[src/rtl/modular_operand_stage.sv]
`default_nettype none
// ============================================================================
// Module      : modular_operand_stage
// Description : Second stage of the pipelined modular adder/subtractor.
//               Accepts operand pairs (a, b) and an op select s over a
//               valid/ready handshake. It produces the raw result
//               v = a op b and the corrected result w = v -/+ m, together
//               with the flags the downstream selector needs (b4, b4_0)
//               and an operand range error flag. The modulus m is held in
//               a local register. The pipeline has two register stages
//               (capture, compute) and sustains one beat per clock.
//
//               Ports
//                 clk, rst_n         clock, synchronous active-low reset
//                 m_load, m_in       modulus load (honoured only when idle)
//                 m_ok               modulus register holds m >= 2
//                 in_valid/in_ready  operand handshake (in_s, in_a, in_b)
//                 out_valid/out_ready result handshake
//                 out_s, out_v, out_w, out_b4, out_b4_0, out_err
//                 busy               any stage holds a valid beat
// Revision    : 1.0 - initial release
// ============================================================================
module modular_operand_stage #(
    parameter int N = 4
) (
    input  logic         clk,
    input  logic         rst_n,
    input  logic         m_load,
    input  logic [N-1:0] m_in,
    output logic         m_ok,
    input  logic         in_valid,
    output logic         in_ready,
    input  logic         in_s,
    input  logic [N-1:0] in_a,
    input  logic [N-1:0] in_b,
    output logic         out_valid,
    input  logic         out_ready,
    output logic         out_s,
    output logic [N:0]   out_v,
    output logic [N:0]   out_w,
    output logic         out_b4,
    output logic         out_b4_0,
    output logic         out_err,
    output logic         busy
);

    localparam int c_W = N + 1;

    // ------------------------------------------------------------------
    // Registers
    // ------------------------------------------------------------------
    logic [N-1:0]   r_m_q;

    logic           r_st1_valid;
    logic           r_st1_s;
    logic [N-1:0]   r_st1_a;
    logic [N-1:0]   r_st1_b;
    logic           r_st1_err;

    logic           r_st2_valid;
    logic           r_st2_s;
    logic [c_W-1:0] r_st2_v;
    logic [c_W-1:0] r_st2_w;
    logic           r_st2_b4;
    logic           r_st2_b4_0;
    logic           r_st2_err;

    // ------------------------------------------------------------------
    // Handshake
    // ------------------------------------------------------------------
    logic w_st2_accept;
    logic w_st1_accept;
    logic w_in_fire;
    logic w_m_load_ok;
    logic w_in_err;

    assign busy         = r_st1_valid | r_st2_valid;
    // m >= 2 exactly when some bit above bit 0 is set.
    assign m_ok         = |r_m_q[N-1:1];

    assign w_st2_accept = ~r_st2_valid | out_ready;
    assign w_st1_accept = ~r_st1_valid | w_st2_accept;
    // in_ready never looks at in_valid; a pending m_load blocks new beats
    // so a load request and an operand cannot race each other.
    assign in_ready     = w_st1_accept & m_ok & ~m_load;
    assign w_in_fire    = in_valid & in_ready;

    // A load is only safe with nothing in flight and nothing being offered,
    // so every beat sees one consistent modulus from capture to compute.
    assign w_m_load_ok  = m_load & ~busy & ~in_valid;

    assign w_in_err     = (in_a >= r_m_q) | (in_b >= r_m_q);

    // ------------------------------------------------------------------
    // Stage 2 arithmetic (mod 2^(N+1), operands zero-extended)
    // ------------------------------------------------------------------
    logic [c_W-1:0] w_a_ext;
    logic [c_W-1:0] w_b_ext;
    logic [c_W-1:0] w_m_ext;
    logic [c_W-1:0] w_m_neg;
    logic [c_W-1:0] w_v;
    logic [c_W-1:0] w_corr;
    logic [c_W:0]   w_sum;

    assign w_a_ext = {1'b0, r_st1_a};
    assign w_b_ext = {1'b0, r_st1_b};
    assign w_m_ext = {1'b0, r_m_q};
    // Two's complement of m, i.e. 2^(N+1) - m.
    assign w_m_neg = (~w_m_ext) + {{N{1'b0}}, 1'b1};

    assign w_v     = r_st1_s ? (w_a_ext - w_b_ext) : (w_a_ext + w_b_ext);
    // Add: try v - m. Subtract: try v + m (undo a negative difference).
    assign w_corr  = r_st1_s ? w_m_ext : w_m_neg;
    // One extra bit so the carry out of bit N becomes b4_0.
    assign w_sum   = {1'b0, w_v} + {1'b0, w_corr};

    // ------------------------------------------------------------------
    // Modulus register
    // ------------------------------------------------------------------
    always_ff @(posedge clk) begin
        if (!rst_n) begin
            r_m_q <= '0;
        end else if (w_m_load_ok) begin
            r_m_q <= m_in;
        end
    end

    // ------------------------------------------------------------------
    // Stage 1: capture
    // ------------------------------------------------------------------
    always_ff @(posedge clk) begin
        if (!rst_n) begin
            r_st1_valid <= 1'b0;
            r_st1_s     <= 1'b0;
            r_st1_a     <= '0;
            r_st1_b     <= '0;
            r_st1_err   <= 1'b0;
        end else if (w_st1_accept) begin
            r_st1_valid <= w_in_fire;
            if (w_in_fire) begin
                r_st1_s   <= in_s;
                r_st1_a   <= in_a;
                r_st1_b   <= in_b;
                r_st1_err <= w_in_err;
            end
        end
    end

    // ------------------------------------------------------------------
    // Stage 2: compute. Holds still while the downstream stalls.
    // ------------------------------------------------------------------
    always_ff @(posedge clk) begin
        if (!rst_n) begin
            r_st2_valid <= 1'b0;
            r_st2_s     <= 1'b0;
            r_st2_v     <= '0;
            r_st2_w     <= '0;
            r_st2_b4    <= 1'b0;
            r_st2_b4_0  <= 1'b0;
            r_st2_err   <= 1'b0;
        end else if (w_st2_accept) begin
            r_st2_valid <= r_st1_valid;
            if (r_st1_valid) begin
                r_st2_s    <= r_st1_s;
                r_st2_v    <= w_v;
                r_st2_w    <= w_sum[c_W-1:0];
                r_st2_b4   <= w_corr[N];
                r_st2_b4_0 <= w_sum[c_W];
                r_st2_err  <= r_st1_err;
            end
        end
    end

    // ------------------------------------------------------------------
    // Outputs
    // ------------------------------------------------------------------
    assign out_valid = r_st2_valid;
    assign out_s     = r_st2_s;
    assign out_v     = r_st2_v;
    assign out_w     = r_st2_w;
    assign out_b4    = r_st2_b4;
    assign out_b4_0  = r_st2_b4_0;
    assign out_err   = r_st2_err;

endmodule
`default_nettype wire

[config.mk]
export PLATFORM = ihp-sg13g2
export DESIGN_NAME = modular_operand_stage
export DESIGN_NICKNAME = d
export VERILOG_FILES = /design/src/rtl/modular_operand_stage.sv
export SDC_FILE = /design/constraint.sdc
export NUM_CORES = 1
export LEC_CHECK = 0
export BUFFER_PORTS_ARGS = -buffer_cell sg13g2_buf_2
export CELL_PAD_IN_SITES_DETAIL_PLACEMENT = 1
export CELL_PAD_IN_SITES_GLOBAL_PLACEMENT = 2
export CORE_MARGIN = 20
export CORE_UTILIZATION = 40
export DETAILED_ROUTE_END_ITERATION = 16
export PLACE_DENSITY = 0.9
export SLEW_MARGIN = 10
export SYNTH_ARGS = -nofsm -noshare
export SYNTH_HDL_FRONTEND = slang
export SYNTH_SLANG_ARGS = --single-unit
[constraint.sdc]
create_clock -name clk -period 4.5 [get_ports clk]
set_clock_uncertainty 0.15 [all_clocks]
set_input_delay 0.45 -clock clk [delete_from_list [all_inputs] [get_ports clk]]
set_output_delay 0.45 -clock clk [all_outputs]
set_load 0.05 [all_outputs]
======== Word-level counts from Yosys, hierarchy flattened ========
Index checks and enable logic that the tools add are counted.
word-level totals
  flip-flop bits (word level) ............. 30
  bits of input ports ..................... 18
  output and inout bits ................... 18
  word-level logic and storage cells ...... 39
operators by class
  $add $sub $neg .......................... 4
  $lt $le $gt $ge ......................... 2
  muxes and demuxes ....................... 2
  bitwise logic cells ..................... 15
  reductions and logical operators ........ 3
operators with widths
  cell                   count
  $mux W5                2
  $ge A4 B4 Y1           2
  $add A5 B5 Y6          1
  $add A4 B4 Y5          1
  $add A5 B1 Y5 const B  1
  $and A1 B1 Y1          5
  $not A1 Y1             5
  $not A4 Y5             1
  $sub A4 B4 Y5          1
  $or A1 B1 Y1           4
  $reduce_and A2 Y1      2
  $reduce_or A3 Y1       1

======== Longest topological paths before layout ========
Gate-level depths: netlist of the first run.
  depth after elaboration ................. 7
  depth in mapped cells ................... 10
  mapped depth without buffers ............ 9

======== Worst setup path before layout of the first run ========
OpenSTA, ideal clock, no wires.
  kind .................................... input -> register
  start point ............................. in out_ready
  end point ............................... reg r_st1_a[1]
  setup time .............................. 0.117 ns
  arrival time ............................ 1.842 ns
  data required time ...................... 4.233 ns
  path slack .............................. 2.391 ns
  cell stages on the path ................. 7
  path buffers ............................ 1
  path through ............................ nor2b_1 > and2_1 > nor3_1 > nand2_1 > buf_1 > mux2_1 > and2_1
between the ends
  cells in the longest elaborated chain, start to end .. 6
RTL lines
  item                         line  text
  start, declared              37    input logic out_ready,
  $or A1 B1 Y1                 81    assign w_st2_accept = ~r_st2_valid | out_ready;
  $or A1 B1 Y1                 82    assign w_st1_accept = ~r_st1_valid | w_st2_accept;
  $and A1 B1 Y1 (2 in a row)   85    assign in_ready = w_st1_accept & m_ok & ~m_load;
  net in_ready                 32    output logic in_ready,
  $and A1 B1 Y1                86    assign w_in_fire = in_valid & in_ready;
  $reduce_and A2 Y1 (no line)  n/a
  end signal, assigned         142   r_st1_a <= in_a;
  end, declared                56    logic [N-1:0] r_st1_a;
The timed path passes the listed nets, and every way through them passes these cells.
A chain may end at the register's enable or synchronous reset.

======== Worst setup path after layout of the first run ========
  start point ............................. reg r_st1_s
  end point ............................... reg r_st2_w[4], in the netlist out_w[4]
between the ends
  cells in the longest elaborated chain, start to end .. 2
  elaborated cells between the ends (all ways) .. 3
  those cells by class .................... 1 x add/sub; 2 x mux
RTL lines
  item                               line      text
  start, declared                    55        logic r_st1_s;
  start signal, assigned             141       r_st1_s <= in_s;
  $mux W5, on equally long branches  111, 113
  $add A5 B5 Y6 *                    115       assign w_sum = {1'b0, w_v} + {1'b0, w_corr};
  end signal, assigned               166       r_st2_w <= w_sum[c_W-1:0];
  end, declared                      63        logic [c_W-1:0] r_st2_w;
Mark *: on every way between the ends. The rest lies on a longest branch, timed or not.

==> reports/qor.log, run 1 <==
[run_status] status finished, final reports clean
[route] number of nets with antenna violations after routing 0
[power] IR drop worst, VDD 1370 uV
[clock_network] Clk Tree Root Cell sg13g2_buf_4
[clock_network] clock tree buffer depth 2
[critical_path] family with the most delay on the worst path simple AND/OR/NAND/NOR gates
[place] port bufs 35
[route] drt drc 0
[sta] final worst-path cycle share 46.9%
[critical_path] maximum fanout count along the critical path 7
[cells_and_area] most common cell after layout, fill and taps aside sg13g2_buf_2
[cells_and_area] top library cells by usage in the layout, fill and taps aside 35 x sg13g2_buf_2, 30 x sg13g2_dfrbpq_1, 30 x sg13g2_tiehi
[min_path] class of the most critical hold timing path reg2reg
[synthesis] number of instances in the synthesized netlist 247
[sta] final setup vio count 0
[route] Wirelength per Cell 23.5 um
[critical_path] Worst Setup End Kind flip-flop
[cells_and_area] non-filler cells, final 325
[critical_path] largest incremental delay on the critical path 0.25 ns
[synthesis] Warnings, synthesis 1
[cells_and_area] fraction of final layout cells with drive strength greater than 1 17.5%
[sta] summed negative setup slack over all endpoints 0 ns
[clock_network] Reg clk slew, reported paths 0.05 ns
[route] number of vias per cell after detailed routing 5.42
[clock_network] Num CTS Buffers 9
[sta] endpoints failing hold 0
[cells_and_area] Net count, final 343
[power] clock share of power 24.3%
[route] number of vias in the routed layout 1,761
[sta] RSZ-0062 raised after global routing no
[route] Initial DRT Pass Iterations 4
[sta] Max Freq 473 MHz
[clock_network] CTS-repair resized insts 0
[critical_path] Worst EP required 4.45 ns
[synthesis] fraction of the yosys area taken by sequential cells 40.0%
[power] Logic pwr share 12.5%
[clock_network] clock tree from TritonCTS built
[place] Detail Placement HPWL 6.12 mm
[synthesis] post-synthesis area per instance 14.9 um2
[floorplan] horizontal die dimension 136 um
[floorplan] area of the die 18,400 um2
[power] switching power share of the total 19.7%
[critical_path] chain of cells forming the critical path buf_1 -> buf_1 -> xnor2_1 -> nor2_1 -> xnor2_1 -> o21ai_1 -> nand3_1 -> nand4_1 -> nor2b_2 -> mux2_1 -> nor3_2
[global_route] global-route wire length before repair 12.1 mm
[global_route] residual overflow from global routing 0
[place] RePlAce Congestion 0.515
[clock_network] H-tree Lvls 3
[floorplan] area inside the core boundary 8670 um2
[flow_run] count of maximum capacitance violations 0
[critical_path] Critical Path Slowest Stage Cell sg13g2_o21ai_1
[critical_path] CP startpoint kind flip-flop
[critical_path] WP buf/inv 2
[critical_path] count of cell instances traversed by the critical path 11
[clock_network] clock tree sinks 30
[global_route] number of global-route vias before repair 1,924
[floorplan] total number of placement rows 24
[clock_network] post-CTS setup buffer count 0
[floorplan] total I/O pin count 36
[power] leakage power 255 nW
[global_route] aggregate global-route resource usage 6.04%
[power] Internal Dissipation 0.474 mW
[critical_path] worst path arrival time 2.07 ns
[sta] number of max-fanout violations in the final report 0
[place] Cell Count Post-Placement 314
[sta] minimum hold slack 0.136 ns
[critical_path] R2R cell count 11
[sta] Final min period 2.11 ns
[global_route] maximum number of pins on one net before global-route repair 9
[critical_path] critical path class reg2reg
[clock_network] Post-CTS Hold Buffers 0
[synthesis] Yosys cell types 36
[min_path] Hold Path Cell Cnt 2
[clock_network] insertion delay of the later-clocked pin in the worst-skew pair 0.23 ns
[synthesis] area of the mapped netlist 3670 um2
[route] final routed wirelength across all metal layers 7.64 mm
[power] Cell Pwr Density 138 nW/um2
[floorplan] tap cell count 0
[power] Final Total Pwr 0.591 mW
[synthesis] flop and latch count out of synthesis 30
[power] register share of total power 63.2%
[sta] worst slew margin relative to its limit 90.0%
[floorplan] height of the die 136 um
[power] switching component of the power 0.117 mW
[cells_and_area] diode count 0
[sta] transition time at the pin with the least slew margin 0.250 ns
[sta] max-slew violation count 0
[floorplan] initial cell density of the core 42.4%
[cells_and_area] area overhead of the layout relative to synthesis 17.0%
[global_route] number of antenna violations at the first check in global routing 0
[route] number of DRC markers after the initial detailed-route iteration 124
worst reg2reg max path, delay by kind of cell, from the launching register on:
kind / cells / stage delay (ns)
simple gates: 5 / 0.54
buf+inv: 2 / 0.39
xor+xnor: 2 / 0.28
compound gates: 1 / 0.25
flops: 1 / 0.22
mux: 1 / 0.19
worst paths after layout:
path / startpoint / to / slack (ns)
worst max-delay path: r_st1_s / out_w[4] / 2.39
worst min-delay path: out_w[3] / out_w[3] / 0.14
worst min register to register: out_w[3] / out_w[3] / 0.14
worst max register to register: r_st1_s / out_w[4] / 2.39
power groups by stage:
stage,Clock [mW],Sequential [mW],Combinational [mW]
after floorplan,0,0.379,0.0529
after global placement,0,0.378,0.0727
after detailed placement,0,0.378,0.0735
after CTS,0.150,0.373,0.0739
after global routing,0.160,0.374,0.0813
final,0.144,0.374,0.0740
cells by family after synthesis:
kind of cell | after synthesis | synth area share (%)
and+or+nand+nor | 111 | 27.4
other | 1 | 0.198
xor gates and xnor gates | 15 | 5.93
DFF | 30 | 40.0
buffers and inverters | 26 | 6.13
AOI/OAI and AO/OA | 51 | 13.9
muxes | 13 | 6.47
cell type report:
type                            instances  area (um2)
Inverter                               17        92.5
Clock inverter                          2        10.9
Clock buffer                            9         131
Sequential cell                        30        1470
Tie cell                               30         218
Timing Repair Buffer                   47         405
Multi-Input combinational cell        190        1970
Fill cell                             642        4370
sequential cells by signal, indices dropped and copies added, names as in the netlist:
register,count
out_v,5
out_w,5
r_m_q,4
r_st1_a,4
r_st1_b,4
out_b4,1
out_b4_0,1
out_err,1
out_s,1
out_valid,1
r_st1_err,1
r_st1_s,1
r_st1_valid,1
cells in the mapped netlist:
master	instances	area share, %
sg13g2_a21o_1	4	1.4
sg13g2_a22oi_1	6	1.8
sg13g2_nor3_2	2	0.89
sg13g2_buf_4	4	1.6
sg13g2_and3_1	1	0.35
sg13g2_mux2_1	12	5.9
sg13g2_a221oi_1	2	0.79
sg13g2_nand4_1	2	0.59
sg13g2_o21ai_1	12	3.0
sg13g2_nor2b_2	2	0.69
sg13g2_nand2_1	26	5.1
sg13g2_nand2b_1	13	3.2
sg13g2_xor2_1	4	1.6
sg13g2_nor4_2	2	1.2
sg13g2_nor3_1	5	1.2
sg13g2_nand3b_1	1	0.35
sg13g2_xnor2_1	11	4.3
sg13g2_buf_16	1	1.2
sg13g2_mux2_2	1	0.54
sg13g2_or2_1	2	0.49
sg13g2_nor2_1	23	4.5
sg13g2_and2_1	16	4.0
sg13g2_nor2b_1	4	0.99
sg13g2_nor2_2	1	0.30
sg13g2_and4_2	1	0.44
sg13g2_nand3_1	5	1.2
sg13g2_dfrbpq_1	30	40
sg13g2_a21oi_2	2	0.79
sg13g2_a21oi_1	25	6.2
sg13g2_inv_1	17	2.5
sg13g2_and4_1	1	0.40
sg13g2_buf_1	4	0.79
sg13g2_or3_2	1	0.40
sg13g2_nand2b_2	1	0.40
sg13g2_tiehi	1	0.20
sg13g2_nor4_1	2	0.59
routing by layer:
metal	vias up	wire (um)	global-route usage [%]
Metal2	765	4210	15.6
Metal1	982	-	-
Metal3	14	3270	9.29
Metal5	-	0	0
Metal4	0	160	0
per-stage QoR:
| stage | util [%] | setup slack, ns | cell area, um2 |
|---|---|---|---|
| floorplan | - | 2.39 | 3880 |
| global placement | 47.9 | 2.52 | 4150 |
| detailed placement | 47.9 | 2.39 | 4150 |
| CTS | 49.6 | 2.38 | 4300 |
| global route | 49.6 | 2.22 | 4300 |
| finish | 49.6 | 2.39 | 4300 |
Power figures use the tool's default switching activity.
==> inputs of run 2 (changes only) <==
--- a/config.mk
+++ b/config.mk
@@ -9,9 +9,9 @@
 export CELL_PAD_IN_SITES_DETAIL_PLACEMENT = 1
 export CELL_PAD_IN_SITES_GLOBAL_PLACEMENT = 2
 export CORE_MARGIN = 20
-export CORE_UTILIZATION = 40
+export CORE_UTILIZATION = 33
 export DETAILED_ROUTE_END_ITERATION = 16
-export PLACE_DENSITY = 0.9
+export PLACE_DENSITY = 0.79
 export SLEW_MARGIN = 10
 export SYNTH_ARGS = -nofsm -noshare
 export SYNTH_HDL_FRONTEND = slang
==> constraint.sdc (replaced) <==
create_clock -name clk -period 1.7 [get_ports clk]
set_clock_uncertainty 0.15 [all_clocks]
set_input_delay 0.17 -clock clk [delete_from_list [all_inputs] [get_ports clk]]
set_output_delay 0.17 -clock clk [all_outputs]
set_load 0.05 [all_outputs]
==> run 2 against run 1 <==
Compared with the run above: the flow now finishes with violations (setup timing); cell count up 14%; sequential power rose to 2.6 times the previous value; fmax up 23%; combinational power rose to 3.0 times the previous value; die area up 15%; global-route usage down 0.59 points; wire length up 5.6%; clock-buffer cell count unchanged; critical endpoint is now out_b4_0.
==> reports/qor.log, run 2 (same netlist as run 1, synthesis figures left out) <==
[run_status] failing checks setup timing
[clock_network] clock tree sinks 30
[route] final routed wirelength across all metal layers 8.07 mm
[place] placement-stage worst setup slack -0.0813 ns
[sta] number of max-fanout violations in the final report 0
[route] drt drc 0
[power] Logic pwr share 14.1%
[sta] Final min period 1.72 ns
[critical_path] critical path class reg2reg
[power] clock share of power 23.3%
[route] number of vias per cell after detailed routing 5.21
[sta] RSZ-0062 raised after global routing yes
[cells_and_area] diode count 0
[place] RePlAce Congestion 0.519
[cells_and_area] non-filler cells, final 369
[route] Initial DRT Pass Iterations 4
[route] Wirelength per Cell 21.9 um
[flow_run] count of maximum capacitance violations 0
[floorplan] area of the die 21,200 um2
[place] Cell Count Post-Placement 333
[critical_path] maximum fanout count along the critical path 6
[clock_network] Reg clk slew, reported paths 0.04 ns
[min_path] class of the most critical hold timing path in2reg
[power] IR drop worst, VDD 3920 uV
[route] number of nets with antenna violations after routing 0
[sta] Max Freq 582 MHz
[clock_network] Clk Tree Root Cell sg13g2_buf_4
[place] Detail Placement HPWL 6.23 mm
[critical_path] largest incremental delay on the critical path 0.24 ns
[cells_and_area] top library cells by usage in the layout, fill and taps aside 49 x sg13g2_buf_1, 40 x sg13g2_buf_2, 30 x sg13g2_tiehi
[floorplan] height of the die 145 um
[critical_path] Critical Path Slowest Stage Cell sg13g2_a221oi_1
[critical_path] Worst EP required 1.64 ns
[route] number of vias in the routed layout 1,922
[critical_path] family with the most delay on the worst path simple AND/OR/NAND/NOR gates
[sta] max-slew violation count 0
[cells_and_area] Net count, final 387
[floorplan] area inside the core boundary 10,700 um2
[floorplan] horizontal die dimension 145 um
[sta] endpoints failing hold 0
[power] leakage power 362 nW
[power] register share of total power 62.6%
[global_route] global-route wire length before repair 13.1 mm
[place] port bufs 35
[cells_and_area] area overhead of the layout relative to synthesis 27.5%
[critical_path] Worst Setup End Kind flip-flop
[cells_and_area] fraction of final layout cells with drive strength greater than 1 19.8%
[global_route] maximum number of pins on one net before global-route repair 9
[global_route] aggregate global-route resource usage 5.45%
[sta] final setup vio count 2
[clock_network] clock tree buffer depth 2
[run_status] status complete, but fails checks
[power] Internal Dissipation 1.27 mW
[floorplan] tap cell count 0
[global_route] number of global-route vias before repair 2,135
[floorplan] initial cell density of the core 34.2%
[route] number of DRC markers after the initial detailed-route iteration 88
[critical_path] WP buf/inv 2
[sta] transition time at the pin with the least slew margin 0.270 ns
[critical_path] worst path arrival time 1.66 ns
[clock_network] H-tree Lvls 3
[cells_and_area] most common cell after layout, fill and taps aside sg13g2_buf_1
[critical_path] chain of cells forming the critical path buf_8 -> nand2b_2 -> a21oi_2 -> nand3_1 -> a221oi_1 -> or3_2 -> nand4_1 -> nor2b_2 -> buf_2 -> o21ai_1 -> a21oi_1
[sta] final worst-path cycle share 101%
[cells_and_area] filler cell count in the final layout 802
[critical_path] CP startpoint kind flip-flop
[sta] Worst Slack Setup Final -0.0192 ns
[power] Cell Pwr Density 337 nW/um2
[power] switching component of the power 0.306 mW
[cells_and_area] fin area 4680 um2
[global_route] number of antenna violations at the first check in global routing 0
[place] Cell Area, Placed 4310 um2
[clock_network] insertion delay of the later-clocked pin in the worst-skew pair 0.22 ns
[clock_network] clock tree from TritonCTS built
[clock_network] Num CTS Buffers 9
[sta] worst slew margin relative to its limit 89.2%
[power] switching power share of the total 19.4%
[global_route] residual overflow from global routing 0
[floorplan] total number of placement rows 27
[floorplan] total I/O pin count 36
## run 2: cell types whose count changed in the layout (fill, tap and decap cells not counted), moves of 2 or more
cell             previous run  this run
sg13g2_buf_1               12        49
sg13g2_dfrbpq_2             0         5
sg13g2_buf_2               35        40
sg13g2_nor3_2               2         4
sg13g2_dfrbpq_1            30        25
sg13g2_nor3_1               5         3
## run 2: repair_timing
item,4_1_cts,5_1_grt
setup buffers,14,11
endpoints found under the hold margin,2,0
setup endpoints to repair,3,5
gates resized for setup,6,6
hold buffers,1,0
pin swaps,8,12
## run 2: worst register-to-register path, stage delays in order (launching register included)
cell and delay (ns):
sg13g2_dfrbpq_2 0.22, sg13g2_buf_8 0.09, sg13g2_nand2b_2 0.06, sg13g2_a21oi_2 0.08
sg13g2_nand3_1 0.11, sg13g2_a221oi_1 0.24, sg13g2_or3_2 0.16, sg13g2_nand4_1 0.11
sg13g2_nor2b_2 0.13, sg13g2_buf_2 0.08, sg13g2_o21ai_1 0.09, sg13g2_a21oi_1 0.08
## run 2: per-layer routing
layer	up-vias	routed length (um)	track usage [%]	share of wire [%]
Metal4	0	90	0	1.1
Metal2	847	4620	14.4	57
Metal1	1065	-	-	-
Metal3	10	3360	8.14	42
Metal5	-	0	0	0
## run 2: stage by stage
stage / power [mW] / utilization (%) / TNS (ns) / hold slack, ns
after floorplan: 1.14 / - / 0 / 0.122
after global placement: 1.20 / 40.2 / -0.0710 / 0.135
after detailed placement: 1.20 / 40.2 / -0.154 / 0.137
after CTS: 1.58 / 42.7 / 0 / 0.00312
after global routing: 1.65 / 43.6 / -0.424 / 0.00213
final: 1.58 / 43.6 / -0.0355 / 0.0119
## run 2: final timing paths
path / slack [ns] / from / end / cells after the start
worst min-delay path: 0.01 / in_valid / r_st1_valid / 3
worst max register to register: -0.02 / r_st1_b[0] / out_b4_0 / 11
worst max-delay path: -0.02 / r_st1_b[0] / out_b4_0 / 11
worst min register to register: 0.14 / out_w[3] / out_w[3] / 2
## run 2: power by group through the flow
stage                     combinational (mW)  sequential [mW]  clock [mW]
after CTS                              0.214            0.990       0.380
after global placement                 0.203            0.999           0
after floorplan                        0.141             1.00           0
final                                  0.222            0.989       0.368
after detailed placement               0.206            0.999           0
after global routing                   0.246            0.990       0.416
## run 2: cell type report
| cell class | count | area [um2] | share of cell area (%) |
|---|---|---|---|
| multi-input combinational | 190 | 1990 | 42.6 |
| inverter | 17 | 92.5 | 1.98 |
| clock buffer | 9 | 131 | 2.79 |
| clock inverter | 2 | 10.9 | 0.233 |
| tie | 30 | 218 | 4.65 |
| timing repair buffer | 91 | 758 | 16.2 |
| sequential | 30 | 1480 | 31.6 |
==> inputs of run 3 (changes only) <==
--- a/config.mk
+++ b/config.mk
@@ -5,13 +5,13 @@
 export SDC_FILE = /design/constraint.sdc
 export NUM_CORES = 1
 export LEC_CHECK = 0
-export BUFFER_PORTS_ARGS = -buffer_cell sg13g2_buf_2
 export CELL_PAD_IN_SITES_DETAIL_PLACEMENT = 1
 export CELL_PAD_IN_SITES_GLOBAL_PLACEMENT = 2
 export CORE_MARGIN = 20
-export CORE_UTILIZATION = 33
+export CORE_UTILIZATION = 36
 export DETAILED_ROUTE_END_ITERATION = 16
-export PLACE_DENSITY = 0.79
+export DONT_BUFFER_PORTS = 1
+export PLACE_DENSITY = 0.78
 export SLEW_MARGIN = 10
 export SYNTH_ARGS = -nofsm -noshare
 export SYNTH_HDL_FRONTEND = slang
==> run 3 against run 2 <==
Compared with the run above: the run still ends with setup timing unresolved; register-to-register slack worse by 0.04 ns; first-iteration DRC count up 18%; wire length up 12%; worst setup slack worse by 0.044 ns; cell count down 0.27%; combinational power about the same; power up 1.3%; critical endpoint unchanged; clock-buffer cell count unchanged; clock power up 2%; die area down 6.1%; critical path depth up 1; largest power group unchanged; design area up 3.0%; largest cell class unchanged.
==> reports/qor.log, run 3 (same netlist as run 1, synthesis figures left out) <==
[cells_and_area] Net count, final 386
[clock_network] Num CTS Buffers 9
[sta] max-slew violation count 0
[place] Cell Area, Placed 4130 um2
[floorplan] area inside the core boundary 9910 um2
[sta] transition time at the pin with the least slew margin 0.302 ns
[place] port bufs 0
[critical_path] Worst EP required 1.65 ns
[critical_path] chain of cells forming the critical path buf_8 -> nand2b_1 -> xnor2_1 -> nor2_1 -> o21ai_1 -> buf_2 -> o21ai_1 -> nand4_1 -> nor2b_2 -> buf_2 -> o21ai_1 -> a21oi_1
[place] Detail Placement HPWL 6.33 mm
[route] number of nets with antenna violations after routing 0
[critical_path] Critical Path Slowest Stage Cell sg13g2_dfrbpq_2
[critical_path] Most common cell on crit path sg13g2_o21ai_1
[cells_and_area] fin area 4820 um2
[clock_network] clock tree from TritonCTS built
[route] number of vias per cell after detailed routing 5.40
[clock_network] Clk Tree Root Cell sg13g2_buf_4
[sta] final worst-path cycle share 104%
[route] final routed wirelength across all metal layers 9.01 mm
[floorplan] height of the die 141 um
[route] Wirelength per Cell 24.5 um
[cells_and_area] most common cell after layout, fill and taps aside sg13g2_buf_1
[critical_path] worst path arrival time 1.72 ns
[clock_network] Reg clk slew, reported paths 0.04 ns
[floorplan] total number of placement rows 26
[run_status] failing checks setup timing
[power] Final Total Pwr 1.60 mW
[clock_network] H-tree Lvls 3
[floorplan] initial cell density of the core 37.1%
[sta] endpoints failing hold 0
[sta] summed negative setup slack over all endpoints -0.124 ns
[flow_run] count of maximum capacitance violations 0
[run_status] status complete, but fails checks
[critical_path] CP startpoint kind flip-flop
[cells_and_area] diode count 0
[sta] final setup vio count 3
[global_route] number of global-route vias before repair 2,107
[critical_path] critical path class reg2reg
[critical_path] Critical Path Start r_st1_s
[power] leakage power 302 nW
[route] number of DRC markers after the initial detailed-route iteration 104
[critical_path] Worst Setup End Kind flip-flop
[global_route] aggregate global-route resource usage 6.52%
[sta] worst slew margin relative to its limit 88.0%
[place] RePlAce Congestion 0.530
[cells_and_area] non-filler cells, final 368
[floorplan] area of the die 19,900 um2
[route] drt drc 0
[power] IR drop worst, VDD 2230 uV
[floorplan] total I/O pin count 36
[critical_path] worst-case register-to-register setup slack -0.06 ns
[sta] RSZ-0062 raised after global routing yes
[global_route] residual overflow from global routing 0
[sta] Worst Slack Setup Final -0.0628 ns
[min_path] worst hold start in_b[0]
[clock_network] clock tree sinks 30
[place] Cell Count Post-Placement 316
[power] Cell Pwr Density 332 nW/um2
[global_route] global-route wire length before repair 14.2 mm
[clock_network] insertion delay of the later-clocked pin in the worst-skew pair 0.23 ns
[sta] Max Freq 567 MHz
[global_route] maximum number of pins on one net before global-route repair 12
[clock_network] clock tree buffer depth 2
[floorplan] tap cell count 0
[route] Initial DRT Pass Iterations 4
[route] number of vias in the routed layout 1,986
[cells_and_area] area overhead of the layout relative to synthesis 31.3%
[floorplan] horizontal die dimension 141 um
[min_path] class of the most critical hold timing path in2reg
[critical_path] largest incremental delay on the critical path 0.23 ns
[sta] number of max-fanout violations in the final report 0
[critical_path] Reg2Reg Launch Point r_st1_s
[cells_and_area] top library cells by usage in the layout, fill and taps aside 63 x sg13g2_buf_1, 30 x sg13g2_tiehi, 25 x sg13g2_a21oi_1
[cells_and_area] fraction of final layout cells with drive strength greater than 1 13.3%
[sta] Final min period 1.76 ns
[global_route] number of antenna violations at the first check in global routing 0
[critical_path] maximum fanout count along the critical path 7
-- run 3: layout make-up --
| class | count | area, um2 |
|---|---|---|
| Multi-Input combinational cell | 190 | 2010 |
| Fill cell | 731 | 5080 |
| Inverter | 17 | 94.3 |
| Clock buffer | 9 | 131 |
| Sequential cell | 30 | 1480 |
| Timing Repair Buffer | 90 | 873 |
| Tie cell | 30 | 218 |
| Clock inverter | 2 | 10.9 |
-- run 3: routing by layer --
layer | GRT usage (%) | wire length (um) | up-vias
Metal1 | - | - | 1067
Metal2 | 17.3 | 5110 | 889
Metal3 | 9.72 | 3760 | 30
Metal4 | 0 | 133 | 0
Metal5 | 0 | 0 | -
-- run 3: what timing repair did --
item                                    in CTS  in global routing
gates resized for setup                     13                  9
endpoints found under the hold margin       18                  0
setup buffers                               19                  9
endpoints found under the setup margin       3                 10
pin swaps                                   17                 13
hold buffers                                16                  0
-- run 3: through the flow --
step                setup WS (ns)  hold WS, ns  util (%)
floorplan                  0.0253        0.122         -
global placement          -0.0381        0.124      41.7
detailed placement         -0.123        0.126      41.7
CTS                       -0.0233       0.0118      47.8
global route               -0.217       0.0111      48.7
finish                    -0.0628       0.0189      48.7
-- run 3: power by group --
group	internal, mW	total, mW	switching [mW]
sequential	0.978	1.00	0.0213
clock	0.197	0.376	0.180
combinational	0.110	0.225	0.115
total	1.28	1.60	0.316
-- run 3: critical path: cells and delay by family (launching register included) --
kind	cells	cell delay (ns)
AND/OR/NAND/NOR	4	0.44
AO/OA/AOI/OAI	4	0.41
buffers and inverters	3	0.29
flip-flops	1	0.23
XOR/XNOR	1	0.12
-- run 3: path summary, 6_finish.rpt --
path / to / cells after the start
min reg2reg: r_st1_err / 2
max reg2reg: out_b4_0 / 12
min: r_st1_b[0] / 2
max: out_b4_0 / 12
